This run uses the ASAP7 PDK with modified .lib files. The gates' delay, capacitance and power values were changed, so the results differ from those of the original ASAP7. The other PDK files (.lef, .gds, wire RC) are unchanged.

### src/rtl/safe_cpu_wrapper_csr.sv
// safe_cpu_wrapper_csr
//   CSR block for the safe CPU wrapper. It holds the pending and active redundancy
//   mode and master hart. It runs a halt -> apply -> resume sequence, so that a
//   mode change only takes effect while every hart is quiesced.
//
//   Ports
//     clk_i, rst_i    clock, asynchronous active-high reset
//     reg_req_i       register request (valid/write/addr/wdata/wstrb)
//     reg_rsp_o       register response (ready/rdata/error), zero wait state
//     halt_req_o      per-hart halt request
//     halt_ack_i      per-hart halted acknowledge
//     mode_o          active mode: 0 single, 1 dual lockstep, 2 triple lockstep
//     master_core_o   active master hart index
//     busy_o          sequencer not idle
//     irq_o           switch-done pulse
//
//   Optional feature macro: SAFE_CSR_IRQ_EN. It enables irq_o and STATUS[31]
//   irq_pending, which is cleared by writing 1 to it (W1C). Without the macro,
//   irq_o is tied low and any STATUS write returns an error.
//
//   Register map (decoded by addr[3:2] only)
//     0x0 CTRL    [1:0] pend_mode RW, [2] START (write-only, reads 0)
//     0x4 STATUS  [1:0] mode, [2] busy, [3] timeout_err, [4+:NHARTS] halt_ack, [31] irq_pending
//     0x8 MASTER  [1:0] pend_master RW
//     0xC TIMEOUT [15:0] halt acknowledge budget in cycles
//
//   state  | meaning
//   IDLE   | no switch in progress
//   HALT   | halt requested, waiting for all acks or timeout
//   APPLY  | one cycle, pending mode/master copied to active outputs
//   RESUME | halt released, waiting for every ack to drop

package safe_cpu_wrapper_csr_pkg;
  typedef struct packed {
    logic        valid;
    logic        write;
    logic [31:0] addr;
    logic [31:0] wdata;
    logic [3:0]  wstrb;
  } reg_req_t;

  typedef struct packed {
    logic        ready;
    logic [31:0] rdata;
    logic        error;
  } reg_rsp_t;
endpackage

module safe_cpu_wrapper_csr
  import safe_cpu_wrapper_csr_pkg::*;
#(
  parameter int NHARTS      = 3,
  parameter int TIMEOUT_RST = 1024
) (
  input  logic              clk_i,
  input  logic              rst_i,
  input  reg_req_t          reg_req_i,
  output reg_rsp_t          reg_rsp_o,
  output logic [NHARTS-1:0] halt_req_o,
  input  logic [NHARTS-1:0] halt_ack_i,
  output logic [1:0]        mode_o,
  output logic [1:0]        master_core_o,
  output logic              busy_o,
  output logic              irq_o
);

  typedef enum logic [1:0] {S_IDLE, S_HALT, S_APPLY, S_RESUME} state_t;

  localparam logic [1:0] A_CTRL    = 2'd0;
  localparam logic [1:0] A_STATUS  = 2'd1;
  localparam logic [1:0] A_MASTER  = 2'd2;
  localparam logic [1:0] A_TIMEOUT = 2'd3;
  localparam logic [2:0] NHARTS_W  = 3'(NHARTS);

  state_t      state;
  logic [1:0]  pend_mode;
  logic [1:0]  pend_master;
  logic [15:0] timeout_q;
  logic [15:0] cnt;
  logic        timeout_err;
  logic        irq_pending;

  logic        wr_en;
  logic        rd_en;
  logic [1:0]  sel;
  logic [1:0]  mode_nxt;
  logic [1:0]  master_nxt;
  logic [15:0] timeout_nxt;
  logic        start_bit;
  logic        wr_err;
  logic        ctrl_wr;
  logic        master_wr;
  logic        timeout_wr;
  logic [31:0] status_val;
  logic [31:0] rdata;

  // Request bits outside the decoded fields are intentionally ignored.
  logic unused_req_bits;
  assign unused_req_bits = ^{reg_req_i.addr[31:4], reg_req_i.addr[1:0], reg_req_i.wdata};

  assign busy_o = (state != S_IDLE);

  always_comb begin
    sel         = reg_req_i.addr[3:2];
    wr_en       = reg_req_i.valid & reg_req_i.write & (|reg_req_i.wstrb);
    rd_en       = reg_req_i.valid & ~reg_req_i.write;
    // Field values after applying byte strobes to the current contents.
    mode_nxt    = reg_req_i.wstrb[0] ? reg_req_i.wdata[1:0] : pend_mode;
    master_nxt  = reg_req_i.wstrb[0] ? reg_req_i.wdata[1:0] : pend_master;
    start_bit   = reg_req_i.wstrb[0] & reg_req_i.wdata[2];
    timeout_nxt[7:0]  = reg_req_i.wstrb[0] ? reg_req_i.wdata[7:0]  : timeout_q[7:0];
    timeout_nxt[15:8] = reg_req_i.wstrb[1] ? reg_req_i.wdata[15:8] : timeout_q[15:8];

    wr_err = 1'b0;
    if (wr_en) begin
      case (sel)
        A_CTRL:   wr_err = busy_o || (mode_nxt == 2'd3);
`ifdef SAFE_CSR_IRQ_EN
        A_STATUS: wr_err = 1'b0;
`else
        A_STATUS: wr_err = 1'b1;
`endif
        A_MASTER: wr_err = ({1'b0, master_nxt} >= NHARTS_W);
        default:  wr_err = 1'b0;
      endcase
    end

    ctrl_wr    = wr_en && (sel == A_CTRL)    && !wr_err;
    master_wr  = wr_en && (sel == A_MASTER)  && !wr_err;
    timeout_wr = wr_en && (sel == A_TIMEOUT);

    status_val              = '0;
    status_val[1:0]         = mode_o;
    status_val[2]           = busy_o;
    status_val[3]           = timeout_err;
    status_val[4 +: NHARTS] = halt_ack_i;
    status_val[31]          = irq_pending;

    rdata = '0;
    if (rd_en) begin
      case (sel)
        A_CTRL:   rdata = {30'd0, pend_mode};
        A_STATUS: rdata = status_val;
        A_MASTER: rdata = {30'd0, pend_master};
        default:  rdata = {16'd0, timeout_q};
      endcase
    end
  end

  assign reg_rsp_o.ready = reg_req_i.valid;
  assign reg_rsp_o.rdata = rdata;
  assign reg_rsp_o.error = wr_err;

  always_ff @(posedge clk_i or posedge rst_i) begin
    if (rst_i) begin
      state         <= S_IDLE;
      pend_mode     <= 2'd0;
      pend_master   <= 2'd0;
      timeout_q     <= 16'(TIMEOUT_RST);
      cnt           <= 16'd0;
      timeout_err   <= 1'b0;
      halt_req_o    <= '0;
      mode_o        <= 2'd0;
      master_core_o <= 2'd0;
    end else begin
      if (ctrl_wr)    pend_mode   <= mode_nxt;
      if (master_wr)  pend_master <= master_nxt;
      if (timeout_wr) timeout_q   <= timeout_nxt;

      case (state)
        S_IDLE: begin
          // ctrl_wr can only be set here, because CTRL writes error while busy.
          if (ctrl_wr && start_bit) begin
            state       <= S_HALT;
            halt_req_o  <= '1;
            cnt         <= timeout_q;
            timeout_err <= 1'b0;
          end
        end
        S_HALT: begin
          // All acks take priority over a coincident expiry.
          if (&halt_ack_i) begin
            state <= S_APPLY;
          end else if (cnt == 16'd0) begin
            state       <= S_IDLE;
            halt_req_o  <= '0;
            timeout_err <= 1'b1;
          end else begin
            cnt <= cnt - 16'd1;
          end
        end
        S_APPLY: begin
          mode_o        <= pend_mode;
          master_core_o <= pend_master;
          halt_req_o    <= '0;
          state         <= S_RESUME;
        end
        S_RESUME: begin
          if (~|halt_ack_i) state <= S_IDLE;
        end
        default: state <= S_IDLE;
      endcase
    end
  end

`ifdef SAFE_CSR_IRQ_EN
  logic done;
  assign done = (state == S_RESUME) && ~|halt_ack_i;

  always_ff @(posedge clk_i or posedge rst_i) begin
    if (rst_i) begin
      irq_o       <= 1'b0;
      irq_pending <= 1'b0;
    end else begin
      irq_o <= done;
      // A completing switch wins over a simultaneous clear.
      if (done)
        irq_pending <= 1'b1;
      else if (wr_en && (sel == A_STATUS) && reg_req_i.wstrb[3] && reg_req_i.wdata[31])
        irq_pending <= 1'b0;
    end
  end
`else
  assign irq_o       = 1'b0;
  assign irq_pending = 1'b0;
`endif

endmodule

### config.mk
export PLATFORM = asap7
export DESIGN_NAME = safe_cpu_wrapper_csr
export DESIGN_NICKNAME = d
export VERILOG_FILES = /design/src/rtl/safe_cpu_wrapper_csr.sv
export SDC_FILE = /design/constraint.sdc
export NUM_CORES = 1
export LEC_CHECK = 0
export ABC_CLOCK_PERIOD_IN_PS = 860
export BUFFER_PORTS_ARGS = -buffer_cell BUFx3_ASAP7_75t_R
export CAP_MARGIN = 20
export CORE_ASPECT_RATIO = 1.2
export CORE_MARGIN = 1
export CORE_UTILIZATION = 45
export CORNER = TC
export CTS_BUF_LIST = BUFx8_ASAP7_75t_R
export CTS_CLUSTER_DIAMETER = 30
export DETAILED_ROUTE_END_ITERATION = 16
export HOLD_SLACK_MARGIN = 15.0
export PLACE_DENSITY = 0.74
export SYNTH_ARGS = -nofsm -noshare
export SYNTH_HDL_FRONTEND = slang
export SYNTH_SLANG_ARGS = --single-unit
export TC_NLDM_LIB_FILES = /design/modified/asap7sc7p5t_AO_RVT_TT_nldm_211120.lib /design/modified/asap7sc7p5t_INVBUF_RVT_TT_nldm_220122.lib /design/modified/asap7sc7p5t_OA_RVT_TT_nldm_211120.lib /design/modified/asap7sc7p5t_SIMPLE_RVT_TT_nldm_211120.lib /design/modified/asap7sc7p5t_SEQ_RVT_TT_nldm_220123.lib
export TNS_END_PERCENT = 10
### constraint.sdc
# times in ps, capacitances in fF
create_clock -name clk_i -period 860 [get_ports clk_i]
set_input_delay 129 -clock clk_i [delete_from_list [all_inputs] [get_ports clk_i]]
set_output_delay 129 -clock clk_i [all_outputs]
set_load 5 [all_outputs]
### asap7_excerpts/config.mk
# Some lines of asap7/config.mk
# A value set with ?= is a default, which the design's own settings replace.
export DONT_USE_CELLS          = *x1p*_ASAP7* *xp*_ASAP7*
export DONT_USE_CELLS          += SDF* ICG*
export IO_PLACER_H             ?= M4
export IO_PLACER_V             ?= M5
export MIN_ROUTING_LAYER       ?= M2
export MIN_CLK_ROUTING_LAYER   ?= M4
export MAX_ROUTING_LAYER       ?= M7
### asap7_excerpts/tech.lef
# Some lines of asap7/lef/asap7_tech_1x_201209.lef
LAYER M1
  TYPE ROUTING ;
  DIRECTION VERTICAL ;
  PITCH 0.036 ;
  WIDTH 0.018 ;
END M1
LAYER M2
  TYPE ROUTING ;
  DIRECTION HORIZONTAL ;
  WIDTH 0.018 ;
  PITCH 0.045 0.036 ;
END M2
LAYER M3
  TYPE ROUTING ;
  DIRECTION VERTICAL ;
  PITCH 0.036 ;
  WIDTH 0.018 ;
END M3
LAYER M4
  TYPE ROUTING ;
  DIRECTION HORIZONTAL ;
  PITCH 0.048 ;
  WIDTH 0.024 ;
END M4
LAYER M5
  TYPE ROUTING ;
  DIRECTION VERTICAL ;
  PITCH 0.048 ;
  WIDTH 0.024 ;
END M5
LAYER M6
  TYPE ROUTING ;
  DIRECTION HORIZONTAL ;
  PITCH 0.064 ;
  WIDTH 0.032 ;
END M6
LAYER M7
  TYPE ROUTING ;
  DIRECTION VERTICAL ;
  PITCH 0.064 ;
  WIDTH 0.032 ;
  TYPE ROUTING ;
  DIRECTION VERTICAL ;
END M7
# Some lines of asap7/lef/asap7sc7p5t_28_R_1x_220121a.lef
SITE asap7sc7p5t
  CLASS CORE ;
  SIZE 0.054 BY 0.270 ;
END asap7sc7p5t
### asap7_excerpts/setRC.tcl
# Some lines of asap7/setRC.tcl
# Resistance in kohm and capacitance in fF, per um of wire. Final timing uses extracted values instead.
set_layer_rc -layer M2 -resistance 4.62311E-02 -capacitance 1.84542E-01
set_layer_rc -layer M3 -resistance 3.63251E-02 -capacitance 1.53955E-01
set_layer_rc -layer M4 -resistance 2.03083E-02 -capacitance 1.89434E-01
set_layer_rc -layer M5 -resistance 1.93005E-02 -capacitance 1.71593E-01
set_layer_rc -layer M6 -resistance 1.18619E-02 -capacitance 1.76146E-01
set_layer_rc -layer M7 -resistance 1.25311E-02 -capacitance 1.47030E-01
set_wire_rc -signal -resistance 3.23151E-02 -capacitance 1.73323E-01
set_wire_rc -clock -resistance 5.13971E-02 -capacitance 1.44549E-01
### asap7_excerpts/modified/cells.lib
/* modified .lib: these are not the original PDK's values */
/* An excerpt, not the whole library; the values are the modified ones that the flow read. Cells:
   for some kinds of gate, the type with the most instances after synthesis of the first run. It
   also covers part of the worst setup path after synthesis of the first run. Some of that path's
   arcs have their delay table, with only the index points near the path's slews and loads. Where
   several tables fit an arc's edges, the slowest sets its delay; tables that set no delay on this
   path are left out. Further tables are examples, with their first few index points only. All files
   have the units and conditions of the first. Other cells, attributes and tables are omitted. */
/* /design/modified/asap7sc7p5t_AO_RVT_TT_nldm_211120.lib (modified) */
library (asap7sc7p5t_AO_RVT_TT_nldm_211120) {
  delay_model : table_lookup;
  capacitive_load_unit (1,ff);
  leakage_power_unit : "1pW";
  time_unit : "1ps";
  voltage_unit : "1V";
  nom_voltage : 0.7;
  lu_table_template (delay_template_7x7_x1) {
    variable_1 : input_net_transition;
    variable_2 : total_output_net_capacitance;
  }
  cell (AO21x1_ASAP7_75t_R) {
    area : 0.08748;
    leakage_power () {
      value : 189.279;
    }
    pin (Y) {
      direction : output;
      function : "(A1 * A2) + (B)";
      timing () {
        related_pin : "A1";
        timing_sense : positive_unate;
        timing_type : combinational;
        cell_rise (delay_template_7x7_x1) {
          index_1 ("5, 10, 20");
          index_2 ("0.72, 1.44, 2.88");
          values ( \
            "17.5016, 20.9368, 27.1787", \
            "18.6646, 22.098, 28.3343", \
            "20.8007, 24.2378, 30.4868" \
          );
        }
      }
    }
    pin (A1) {
      direction : input;
      capacitance : 0.472621;
    }
    pin (A2) {
      direction : input;
      capacitance : 0.484517;
    }
    pin (B) {
      direction : input;
      capacitance : 0.485126;
    }
  }
}
/* /design/modified/asap7sc7p5t_INVBUF_RVT_TT_nldm_220122.lib (modified) */
library (asap7sc7p5t_INVBUF_RVT_TT_nldm_211120) {
  lu_table_template (delay_template_7x7_x1) {
    variable_1 : input_net_transition;
    variable_2 : total_output_net_capacitance;
  }
  cell (BUFx2_ASAP7_75t_R) {
    area : 0.0729;
    leakage_power () {
      value : 223.739;
    }
    pin (Y) {
      direction : output;
      function : "A";
      timing () {
        related_pin : "A";
        timing_sense : positive_unate;
        timing_type : combinational;
        cell_fall (delay_template_7x7_x1) {
          index_1 ("5, 10, 20");
          index_2 ("1.44, 2.88, 5.76");
          values ( \
            "18.8384, 21.9481, 27.3161", \
            "20.5574, 23.6892, 29.0579", \
            "24.311, 27.3555, 32.6558" \
          );
        }
      }
    }
    pin (A) {
      direction : input;
      capacitance : 0.523593;
    }
  }
  cell (INVx1_ASAP7_75t_R) {
    area : 0.04374;
    leakage_power () {
      value : 66.5064;
    }
    pin (Y) {
      direction : output;
      function : "!A";
      timing () {
        related_pin : "A";
        timing_sense : negative_unate;
        timing_type : combinational;
        cell_rise (delay_template_7x7_x1) {
          index_1 ("5, 10, 20");
          index_2 ("0.72, 1.44");
          values ( \
            "9.53187, 13.5809", \
            "12.0051, 16.0299", \
            "15.9986, 21.0707" \
          );
        }
      }
    }
    pin (A) {
      direction : input;
      capacitance : 0.619928;
    }
  }
}
/* /design/modified/asap7sc7p5t_OA_RVT_TT_nldm_211120.lib (modified) */
library (asap7sc7p5t_OA_RVT_TT_nldm_211120) {
  lu_table_template (delay_template_7x7_x1) {
    variable_1 : input_net_transition;
    variable_2 : total_output_net_capacitance;
  }
  power_lut_template (power_template_7x7_x1) {
    variable_1 : input_transition_time;
    variable_2 : total_output_net_capacitance;
  }
  cell (OA211x2_ASAP7_75t_R) {
    area : 0.11664;
    pin (Y) {
      direction : output;
      function : "(A1 * B * C) + (A2 * B * C)";
      timing () {
        related_pin : "B";
        timing_sense : positive_unate;
        timing_type : combinational;
        when : "(A1 * A2 * C)";
        cell_fall (delay_template_7x7_x1) {
          index_1 ("20, 40, 80");
          index_2 ("1.44, 2.88");
          values ( \
            "49.367, 54.3156", \
            "58.7052, 63.5883", \
            "75.8388, 80.8574" \
          );
        }
      }
    }
    pin (A1) {
      direction : input;
      capacitance : 0.390474;
    }
    pin (A2) {
      direction : input;
      capacitance : 0.413526;
    }
    pin (B) {
      direction : input;
      capacitance : 0.31505;
    }
    pin (C) {
      direction : input;
      capacitance : 0.323563;
    }
  }
  cell (OA21x2_ASAP7_75t_R) {
    area : 0.10206;
    leakage_power () {
      value : 161.818;
    }
    pin (Y) {
      direction : output;
      function : "(A1 * B) + (A2 * B)";
      internal_power () {
        related_pin : "B";
        when : "(!A1 * A2)";
        rise_power (power_template_7x7_x1) {
          index_1 ("5, 10, 20");
          index_2 ("1.44, 2.88, 5.76");
          values ( \
            "0.121859, 0.127747, 0.133722", \
            "0.119261, 0.124972, 0.131099", \
            "0.116325, 0.118969, 0.125624" \
          );
        }
      }
    }
    pin (A1) {
      direction : input;
      capacitance : 0.443747;
    }
    pin (A2) {
      direction : input;
      capacitance : 0.467913;
    }
    pin (B) {
      direction : input;
      capacitance : 0.458123;
    }
  }
}
/* /design/modified/asap7sc7p5t_SIMPLE_RVT_TT_nldm_211120.lib (modified) */
library (asap7sc7p5t_SIMPLE_RVT_TT_nldm_211120) {
  lu_table_template (delay_template_7x7_x1) {
    variable_1 : input_net_transition;
    variable_2 : total_output_net_capacitance;
  }
  power_lut_template (power_template_7x7_x1) {
    variable_1 : input_transition_time;
    variable_2 : total_output_net_capacitance;
  }
  cell (AND3x1_ASAP7_75t_R) {
    area : 0.08748;
    leakage_power () {
      value : 84.6384;
    }
    pin (Y) {
      direction : output;
      function : "(A * B * C)";
      timing () {
        related_pin : "A";
        timing_sense : positive_unate;
        timing_type : combinational;
        cell_rise (delay_template_7x7_x1) {
          index_1 ("5, 10");
          index_2 ("0.72, 1.44, 2.88");
          values ( \
            "35.7022, 41.8675, 52.4113", \
            "37.8144, 44.0568, 54.4795" \
          );
        }
      }
    }
    pin (A) {
      direction : input;
      capacitance : 0.619243;
    }
    pin (B) {
      direction : input;
      capacitance : 0.580666;
    }
    pin (C) {
      direction : input;
      capacitance : 0.579904;
    }
  }
  cell (NAND2x1_ASAP7_75t_R) {
    area : 0.08748;
    leakage_power () {
      value : 86.6737;
    }
    pin (Y) {
      direction : output;
      function : "(!A) + (!B)";
      timing () {
        related_pin : "B";
        timing_sense : negative_unate;
        timing_type : combinational;
        cell_fall (delay_template_7x7_x1) {
          index_1 ("80, 160");
          index_2 ("5.76, 11.52");
          values ( \
            "55.1054, 80.3944", \
            "72.0742, 105.548" \
          );
        }
      }
      internal_power () {
        related_pin : "B";
        rise_power (power_template_7x7_x1) {
          index_1 ("5, 10, 20");
          index_2 ("0.72, 1.44");
          values ( \
            "0.11052, 0.114917", \
            "0.106172, 0.109617", \
            "0.101871, 0.104492" \
          );
        }
      }
    }
    pin (A) {
      direction : input;
      capacitance : 1.01989;
    }
    pin (B) {
      direction : input;
      capacitance : 1.02004;
    }
  }
  cell (NOR2x1_ASAP7_75t_R) {
    area : 0.08748;
    leakage_power () {
      value : 92.731;
    }
    pin (Y) {
      direction : output;
      function : "(!A * !B)";
      timing () {
        related_pin : "A";
        timing_sense : negative_unate;
        timing_type : combinational;
        cell_rise (delay_template_7x7_x1) {
          index_1 ("5, 10, 20");
          index_2 ("0.72, 1.44");
          values ( \
            "10.5406, 13.727", \
            "12.2483, 15.4599", \
            "14.9596, 18.5332" \
          );
        }
      }
    }
    pin (A) {
      direction : input;
      capacitance : 1.15156;
    }
    pin (B) {
      direction : input;
      capacitance : 1.16976;
    }
  }
  cell (OR4x1_ASAP7_75t_R) {
    area : 0.10206;
    leakage_power () {
      value : 144.788;
    }
    pin (Y) {
      direction : output;
      function : "(A) + (B) + (C) + (D)";
    }
    pin (A) {
      direction : input;
      capacitance : 0.554443;
    }
    pin (B) {
      direction : input;
      capacitance : 0.513225;
    }
    pin (C) {
      direction : input;
      capacitance : 0.509433;
    }
    pin (D) {
      direction : input;
      capacitance : 0.527526;
    }
  }
  cell (OR5x1_ASAP7_75t_R) {
    area : 0.11664;
    pin (Y) {
      direction : output;
      function : "(A) + (B) + (C) + (D) + (E)";
      timing () {
        related_pin : "D";
        timing_sense : positive_unate;
        timing_type : combinational;
        cell_fall (delay_template_7x7_x1) {
          index_1 ("40, 80");
          index_2 ("0.72, 1.44");
          values ( \
            "49.8542, 54.257", \
            "55.1489, 59.6659" \
          );
        }
      }
    }
    pin (A) {
      direction : input;
      capacitance : 0.480495;
    }
    pin (B) {
      direction : input;
      capacitance : 0.43679;
    }
    pin (C) {
      direction : input;
      capacitance : 0.435246;
    }
    pin (D) {
      direction : input;
      capacitance : 0.435831;
    }
    pin (E) {
      direction : input;
      capacitance : 0.470528;
    }
  }
  cell (TIEHIx1_ASAP7_75t_R) {
    area : 0.04374;
    leakage_power () {
      value : 0.648856;
    }
    pin (H) {
      direction : output;
      function : "1";
    }
  }
}
/* /design/modified/asap7sc7p5t_SEQ_RVT_TT_nldm_220123.lib (modified) */
library (asap7sc7p5t_SEQ_RVT_TT_nldm_220123) {
  lu_table_template (delay_template_7x7) {
    variable_1 : input_net_transition;
    variable_2 : total_output_net_capacitance;
  }
  power_lut_template (passive_power_template_7x1) {
    variable_1 : input_transition_time;
  }
  cell (DFFASRHQNx1_ASAP7_75t_R) {
    area : 0.37908;
    leakage_power () {
      value : 473.23;
    }
    pin (QN) {
      direction : output;
      function : "IQN";
      timing () {
        related_pin : "CLK";
        timing_sense : non_unate;
        timing_type : rising_edge;
        cell_rise (delay_template_7x7) {
          index_1 ("5, 10, 20");
          index_2 ("2.88, 5.76");
          values ( \
            "108.553, 132.112", \
            "111.44, 135", \
            "117.057, 140.609" \
          );
        }
      }
    }
    pin (CLK) {
      direction : input;
      capacitance : 0.453641;
      internal_power () {
        when : "(!D * !RESETN * !SETN * !QN)";
        rise_power (passive_power_template_7x1) {
          index_1 ("5, 10, 20");
          values ( \
            "0.138847, 0.137336, 0.134799" \
          );
        }
      }
    }
    pin (D) {
      direction : input;
      capacitance : 0.550445;
    }
    pin (RESETN) {
      direction : input;
      capacitance : 0.724994;
    }
    pin (SETN) {
      direction : input;
      capacitance : 1.05786;
    }
    ff (IQN,IQNN) {
      clear : "!SETN";
      clocked_on : "CLK";
      next_state : "!D";
      preset : "!RESETN";
    }
  }
}
Results with the modified .lib:
Word-level counts from Yosys, hierarchy flattened
Index checks and enable logic that the tools add are counted.

storage, ports and cells
  register bits = 46
  input port bits = 75

cells by class
  $add $sub $neg = 1
  order comparisons = 1
  equality and inequality tests = 13
  mux-type cells = 23
  bitwise operators = 5
  reduce and logical (&&, ||, !) cells = 23

operators by type and width
  cell                                                                    number
  16-bit two-way mux                                                      4
  16-bit one-hot mux with 3 select lines                                  1
  16-bit one-hot mux with 2 select lines                                  1
  16-bit logical NOT                                                      1
  16-bit by 1-bit subtractor with 16-bit output (second input constant)   1
  2-bit two-way mux                                                       6
  4-bit AND reduction                                                     3
  2-bit equality test (second input constant)                             5
  2-bit != test (second input constant)                                   5
  3-bit two-way mux                                                       3
  3-bit one-hot mux with 3 select lines                                   1
  2-bit one-hot mux with 4 select lines                                   1
  1-bit logical AND                                                       6
  3-bit AND reduction                                                     2
  1-bit AND                                                               4
  2-bit by 1-bit equality test with 1-bit output (second input constant)  2
  2-bit logical NOT                                                       2
  1-bit two-way mux                                                       4
  2-bit AND reduction                                                     2
  2-bit nonzero test                                                      2
  4-bit OR reduction                                                      1
  3-bit != test (second input constant)                                   1
  1-bit one-hot mux with 3 select lines                                   1
  3-bit nonzero test                                                      1
  other kinds (6)                                                         6

Logic depth before layout (Yosys ltp)
Gate-level depths: netlist of the first run.

  word-level depth = 10
  mapped depth = 8
  depth with buffers taken out = 5

Worst setup path after synthesis of the first run
Ideal clock, no wire load.

  path type = reg-to-output
  from = register state[0]
  to = output port reg_rsp_o[0] (netlist bit)
  arrival time = 340.9 ps
  setup slack = 390.1 ps
  cell stages (with the launch flop) = 6
  buffers on the path = 2
  path through = DFFASRHQNx1 NAND2x1 OR5x1 OA211x2 BUFx2 BUFx2

on the way
  longest elaborated chain between the ends = 4

ends and longest elaborated chain
  what                                   RTL line  source
  start, declared                        75        state_t state;
  start signal, assigned                 156       state <= S_IDLE;
  start signal, assigned                 174       state <= S_HALT;
  start signal, assigned                 183       state <= S_APPLY;
  2-bit nonzero test                     101       assign busy_o = (state != S_IDLE);
  via busy_o                             63        output logic busy_o,
  1-bit logical OR                       117       A_CTRL: wr_err = busy_o || (mode_nxt == 2'd3);
  1-bit one-hot mux with 3 select lines  116       case (sel)
  1-bit two-way mux                      115       if (wr_en) begin
  end, declared                          58        output reg_rsp_t reg_rsp_o,

The timed path passes the listed nets, and every way through them passes these cells.

Final worst setup path of the first run
  from = register state[1]
  to = register cnt[14]

on the way
  longest elaborated chain between the ends = 9
  elaborated cells on any way between the ends = 15
  those cells by class = eq/ne: 4; mux: 3; reduce/logical: 8

ends and longest elaborated chain
  what                                   RTL line  source
  2-bit nonzero test                     101
  1-bit logical OR                       117
  1-bit one-hot mux with 3 select lines  116
  1-bit two-way mux                      115
  1-bit logical NOT                      128       ctrl_wr = wr_en && (sel == A_CTRL) && !wr_err;
  1-bit logical AND                      128
  1-bit logical AND                      173       if (ctrl_wr && start_bit) begin
  2-bit != test (no source line)         -
  4-bit AND reduction (no source line)   -
  end signal, assigned                   176       cnt <= timeout_q;
  end signal, assigned                   189       cnt <= cnt - 16'd1;
  end, declared                          79        logic [15:0] cnt;

Several ways; a longest one is shown, not always the timed one.
A chain may end at the register's enable or synchronous reset.

Use of the excerpt's cells after synthesis of the first run
instances and area
  library cell                   number  total area (µm²)
  DFFASRHQNx1                    44      16.680
  INVx1                          39      1.706
  BUFx2                          33      2.406
  NAND2x1                        32      2.799
  OA21x2                         28      2.858
  AO21x1                         18      1.575
  OA211x2                        17      1.983
  AND3x1                         15      1.312
  NOR2x1                         12      1.050
  OR4x1                          7       0.714
  OR5x1                          2       0.233
  TIEHIx1                        1       0.044
  types not in the excerpt (23)  75      8.923
  all cells                      323     42.282

Slew, load and delay along the worst setup path after synthesis of the first run
Ideal clock, no wire load.

start of the path
  path type = reg-to-output
  launch clock arrival = 0.0 ps

arc by arc
  library cell  pins       edge in and out  slew at the input (ps)  fanout  output load (fF)  arc delay (ps)
  DFFASRHQNx1   CLK to QN  rise to rise     0.0                     6       5.66              128.4
  NAND2x1       B to Y     rise to fall     104.2                   3       5.77              60.3
  OR5x1         D to Y     fall to fall     74.8                    3       1.35              58.4
  OA211x2       B to Y     fall to fall     21.1                    1       0.52              46.7
  BUFx2         A to Y     fall to fall     15.3                    1       0.52              20.6
  BUFx2         A to Y     fall to fall     6.9                     1       5.00              26.6

end of the path
  arrival time = 340.9 ps
  required time = 731.0 ps
  setup slack = 390.1 ps

Results with the modified .lib:
==> flow_summary_export.csv, run 1 <==
group,metric,value,unit
sta,fin_crit_sh,58.9,%
logic_synthesis,syn_avg_cell_area,0.131,um^2
clock_network,cts_tree,"done",
final_layout,n_antenna_cell,0,
logic_synthesis,ys_ff_latch,44,
critical_path,critPathCaptureType,"register",
drt,post_drt_wl_per_cell,1.75,um
sta,clock_skew,2.83,ps
logic_synthesis,synth_sequential_area_ratio,39.4,%
final_layout,drive_gt1_share,32.1,%
clock_network,cts.sinks,44,
global_route,grt_max_degree,45,
logic_synthesis,yosys_warnings,1,
drt,dr_total_vias,3236,
sta,setup_viol,0,
power,p_clk_share,19.3,%
clock_network,ctsHoldBuffers,0,
power,p_total,0.231,mW
sta,worstMarginPinSlew,190,ps
clock_network,clk_pin_slew_worst_paths,17,ps
power,p_leak,48.9,nW
drt,wl,845,um
sta,hold_viol,0,
global_route,overflow,0,
logic_synthesis,synthesis.area,42.3,um^2
power,internal-power,0.117,mW
clock_network,root_buffer,"BUFx8",
critical_path,slowest_delay,147,ps
logic_synthesis,synth_top_cell_by_area,"DFFASRHQNx1",
logic_synthesis,ys_top_cells_by_count,"44 x DFFASRHQNx1, 39 x INVx1, 33 x BUFx2, 32 x NAND2x1, 28 x OA21x2",
global_route,grt_pass1_vias,3053,
sta,rsz0062_at_grt,"no",
logic_synthesis,synth_ff_type,"DFFASRHQNx1",
drt,routed_via_density,6.70,
final_layout,nFillCells,529,
power,p_sw_share,49.3,%
critical_path,cp.required,881,ps
floorplan,rows,39,
floorplan,die_y,12.6,um
clock_network,cts_resized,0,
critical_path,critPathArrivalTime,527,ps
final_layout,nNetsFinal,479,
final_layout,area_growth,18.1,%
floorplan,core,92.7,um^2
drt,drc_errors,0,
placement,post-place-cells,475,
clock_network,clockBufferDepth,2,
run_status,outcome,"completed",
clock_network,postCtsSetupRepairBufs,0,
drt,m2_length,281,um
logic_synthesis,ys_top_cells_by_area,"DFFASRHQNx1 39%, OA21x2 6.8%, NAND2x1 6.6%",
global_route,grt_usage,7.59,%
clock_network,cts_made_buffers,5,
drt,top_layer,"M5",
logic_synthesis,synth_cell_types,35,
drt,dr_wl_m4,89,um
placement,numPortBuffers,54,
floorplan,io_pins,118,
worst_hold_path,hold_depth,1,
critical_path,startpoint_type,"register",
critical_path,crit_buf_inv,0,
power,p_sw,0.114,mW
sta,drv_slew,0,
sta,max_slew_margin,40.7,%
worst_hold_path,holdCritPathClass,"register to register",
critical_path,cp_slowest_cell,"DFFASRHQNx1",
power,seqPwrFrac,27.7,%
floorplan,die_w,10.8,um
critical_path,path_class,"register to register",
placement,gp_congestion,0.547,
sta,fin_setup_tns,0,ps
placement,dp_slack,352,ps
placement,placed_area,48.7,um^2
critical_path,reg2reg_depth,5,
clock_network,insertion_delay,50,ps
final_layout,fin_cells,483,
logic_synthesis,syn_inst,323,
logic_synthesis,yosysMostFrequentCell,"DFFASRHQNx1",
critical_path,worst-path-max-fanout,20,
global_route,grt_pass1_wl,1380,um
power,combPwrFrac,53.0,%
final_layout,fin_util,53.9,%
run,cap_violations,0,
drt,dr.pass1.iters,4,
floorplan,start_util,45.6,%
floorplan,die_area,137,um^2
critical_path,crit_path_cell_trace,"NAND2x1, OR5x1, OR4x1, NAND2x2, AO22x2",
sta,period_needed,506,ps
placement,dp_hpwl,650,um
logic_synthesis,synth_top_area_share,39.4,%
sta,max_freq,1.97,GHz
power,ir_worst_vdd,1020,uV
sta,timing.hold.ws,89.3,ps
critical_path,path_depth,5,
logic_synthesis,async_reset_ff_share,100,%
drt,drtIter0Drc,69,
power,power.density,4620,nW/um^2
drt,detail-route-antenna-nets,0,
drt,dr_wl_m3,430,um
sta,layout_setup_ws,354,ps
clock_network,h-tree-depth,2,
critical_path,path_delay_family,"simple AND/OR/NAND/NOR gates",
final_layout,design_area,50.0,um^2
[power by group through the flow]
| stage | Combinational (mW) | Sequential (mW) | Clock (mW) |
|---|---|---|---|
| 2_1_floorplan | 0.113 | 0.0597 | 0 |
| 3_3_place_gp | 0.120 | 0.0641 | 0 |
| 3_5_place_dp | 0.121 | 0.0644 | 0 |
| 4_1_cts | 0.121 | 0.0637 | 0.0451 |
| 5_1_grt | 0.128 | 0.0653 | 0.0471 |
| 6_report | 0.122 | 0.0638 | 0.0446 |
[cell usage in the layout, fill, tap and decap left out, types with 3 or more instances in the layout]
cell type / count
OA21x2: 28
AND3x1: 15
OR4x1: 7
OR3x1: 6
BUFx3: 55
AND2x2: 10
AO22x1: 3
INVx1: 38
TIELOx1: 17
BUFx8: 7
AO32x1: 10
AND4x1: 4
NOR2x1: 12
AOI21x1: 13
DFFASRHQNx1: 44
TIEHIx1: 44
NAND2x1: 32
OA211x2: 17
AO21x1: 18
AND5x1: 4
[layer usage]
layer	GRT usage [%]	vias up
M1	-	1198
M2	15.3	1760
M3	15.8	224
M4	3.03	54
M5	3.13	0
M6	0	0
M7	0	-
[cells by family (layout without fill, tap and decap cells)]
group / Yosys count / after routing / share of synthesized area, %
simple gates: 103 / 103 / 24.2
compound gates: 94 / 94 / 24.1
buf+inv: 80 / 103 / 12.1
flops: 44 / 44 / 39.4
other cells: 2 / 61 / 0.207
[area by class of cell]
class,count,area (um^2),area share [%]
clock inverter,1,0.0729,0.146
clock buffer,7,1.22,2.45
multi-input combinational,197,20.4,40.9
inverter,40,1.81,3.62
sequential,44,16.7,33.4
tap,78,2.27,4.55
timing repair buffer,55,4.81,9.63
tie,61,2.67,5.34
[path summary, 6_finish.rpt]
check / startpoint / to / slack (ps)
setup / recovery: state[1] / cnt[14] / 354
hold / removal: halt_req_o[1] / halt_req_o[1] / 89
setup reg to reg: state[1] / cnt[14] / 354
hold reg to reg: halt_req_o[1] / halt_req_o[1] / 89
max in group asynchronous: rst_i / timeout_q[10] / 670
min in group asynchronous: rst_i / timeout_q[12] / 92
[state kept, by name, indices dropped and copies added, names as in the netlist]
register,count
timeout_q,16
cnt,16
state,2
pend_master,2
halt_req_o,1
timeout_err,1
pend_mode,2
master_core_o,2
mode_o,2
Power figures use the tool's default switching activity.
==> inputs of run 2 (changes only) <==
ABC_CLOCK_PERIOD_IN_PS = 513   (was 860)
clock period = 513 ps   (was 860 ps; I/O delays follow)
Results with the modified .lib:
==> flow_summary_export.csv, run 2 (synthesis results as in run 1) <==
group,metric,value,unit
critical_path,rr_endpoint,"cnt[1]",
sta,hold_viol,0,
critical_path,reg2reg_depth,6,
sta,fin_setup_tns,0,ps
placement,numPortBuffers,54,
clock_network,root_buffer,"BUFx8",
global_route,gr-usage-m4,2.60,%
final_layout,drive_gt1_share,34.1,%
clock_network,cts.sinks,44,
drt,dr.pass1.iters,4,
global_route,overflow,0,
final_layout,n_antenna_cell,0,
clock_network,clk_pin_slew_worst_paths,18,ps
power,ir_worst_vdd,1920,uV
drt,routed_via_density,6.46,
floorplan,core,92.7,um^2
drt,m2_length,295,um
final_layout,design_area,50.8,um^2
power,p_total,0.393,mW
clock_network,cts_tree,"done",
global_route,grt_pass1_vias,3114,
floorplan,io_pins,118,
sta,setup_viol,0,
sta,drv_slew,0,
run_status,outcome,"completed",
critical_path,reg2reg_from,"cnt[9]",
drt,wl,879,um
critical_path,slowest_delay,120,ps
critical_path,path_depth,6,
global_route,busiest_layer,"M3",
final_layout,area_growth,20.1,%
sta,clock_skew,2.72,ps
worst_hold_path,holdCritPathClass,"input port to asynchronous set/reset pin",
sta,period_needed,440,ps
floorplan,die_y,12.6,um
clock_network,insertion_delay,50,ps
drt,dr_total_vias,3199,
global_route,grt_max_degree,45,
clock_network,h-tree-depth,2,
drt,drtIter0Drc,96,
drt,dr_wl_m4,75,um
global_route,grt_pass1_wl,1450,um
power,p_leak,51.0,nW
critical_path,worst-r2r-setup-slack,73,ps
floorplan,rows,39,
clock_network,ctsHoldBuffers,0,
critical_path,cp.required,536,ps
critical_path,path_class,"register to register",
critical_path,cp_slowest_cell,"DFFASRHQNx1",
placement,gp_congestion,0.559,
global_route,m3_usage,17.4,%
critical_path,critPathCaptureType,"register",
clock_network,clockBufferDepth,2,
clock_network,cts_resized,0,
floorplan,die_area,137,um^2
final_layout,nNetsFinal,491,
global_route,grt_usage,8.01,%
critical_path,crit_path_cell_trace,"AND4x2, AND5x2, OR3x1, BUFx3, OA211x2, AO21x1",
clock_network,cts_made_buffers,5,
sta,max_slew_margin,54.5,%
critical_path,critPathArrivalTime,463,ps
drt,dr_wl_m3,467,um
sta,max_freq,2.27,GHz
final_layout,reg_top3,"cnt: 16 flops, timeout_q: 16 flops",
floorplan,start_util,45.6,%
final_layout,layout_commonest_cell,"BUFx3",
sta,worstMarginPinSlew,146,ps
drt,drc_errors,0,
run,cap_violations,0,
drt,detail-route-antenna-nets,0,
sta,rsz0062_at_grt,"no",
power,power.density,7730,nW/um^2
drt,post_drt_wl_per_cell,1.78,um
clock_network,postCtsSetupRepairBufs,0,
critical_path,worst-path-max-fanout,9,
final_layout,final_cell_mix,"67 x BUFx3, 44 x DFFASRHQNx1, 44 x TIEHIx1",
critical_path,crit_buf_inv,1,
critical_path,path_delay_family,"simple AND/OR/NAND/NOR gates",
global_route,use_m2,15.9,%
sta,fin_crit_sh,85.7,%
critical_path,startpoint_type,"register",
placement,dp_hpwl,682,um
floorplan,die_w,10.8,um
placement,placed_area,49.7,um^2
run 2: cell types whose count changed in the layout (fill, tap and decap cells not counted), sizes merged:
cell	change
BUF	+10
INV	+2
run 2: where the power goes:
part / switching [mW] / internal (mW)
Clock: 0.0360 / 0.0308
Sequential: 0.0272 / 0.0718
Combinational: 0.133 / 0.0936
run 2: cell type report:
cell class                      instances  area [um^2]
Sequential cell                        44         16.7
Fill cell                             542         41.9
Tap cell                               78         2.27
Clock buffer                            5        0.875
Timing Repair Buffer                   67         5.86
Multi-Input combinational cell        197         20.4
Inverter                               40         1.81
Clock inverter                          3        0.219
Tie cell                               61         2.67
run 2: worst register-to-register path: cells and delay by family (launching register included):
family	cells	stage delay, ps
AO/OA/AOI/OAI	2	52
flip-flops	1	120
buffers and inverters	1	30
AND/OR/NAND/NOR	3	211
run 2: worst max-delay path by stage:
stage / slack [ps] / from / endpoint
floorplan: 69 / state[0] / cnt[2]
global placement: 76 / cnt[9] / cnt[9]
detailed placement: 73 / cnt[9] / cnt[11]
CTS: 74 / cnt[9] / cnt[1]
global route: 60 / cnt[9] / cnt[1]
finish: 73 / cnt[9] / cnt[1]
run 2: metal layers:
metal,share of wire (%),vias to the layer above
M2,34,1741
M6,0,0
M5,4.7,0
M7,0,-
M1,-,1222
M4,8.5,50
M3,53,186
run 2: stage by stage:
stage	utilization [%]	instances	hold WS, ps	setup WS [ps]
after floorplan	-	382	86.0	69.0
after global placement	53.6	487	90.0	76.1
after detailed placement	53.6	487	91.0	73.3
after CTS	54.8	495	42.3	74.2
after global routing	54.8	495	40.4	60.0
final	54.8	495	39.8	73.4
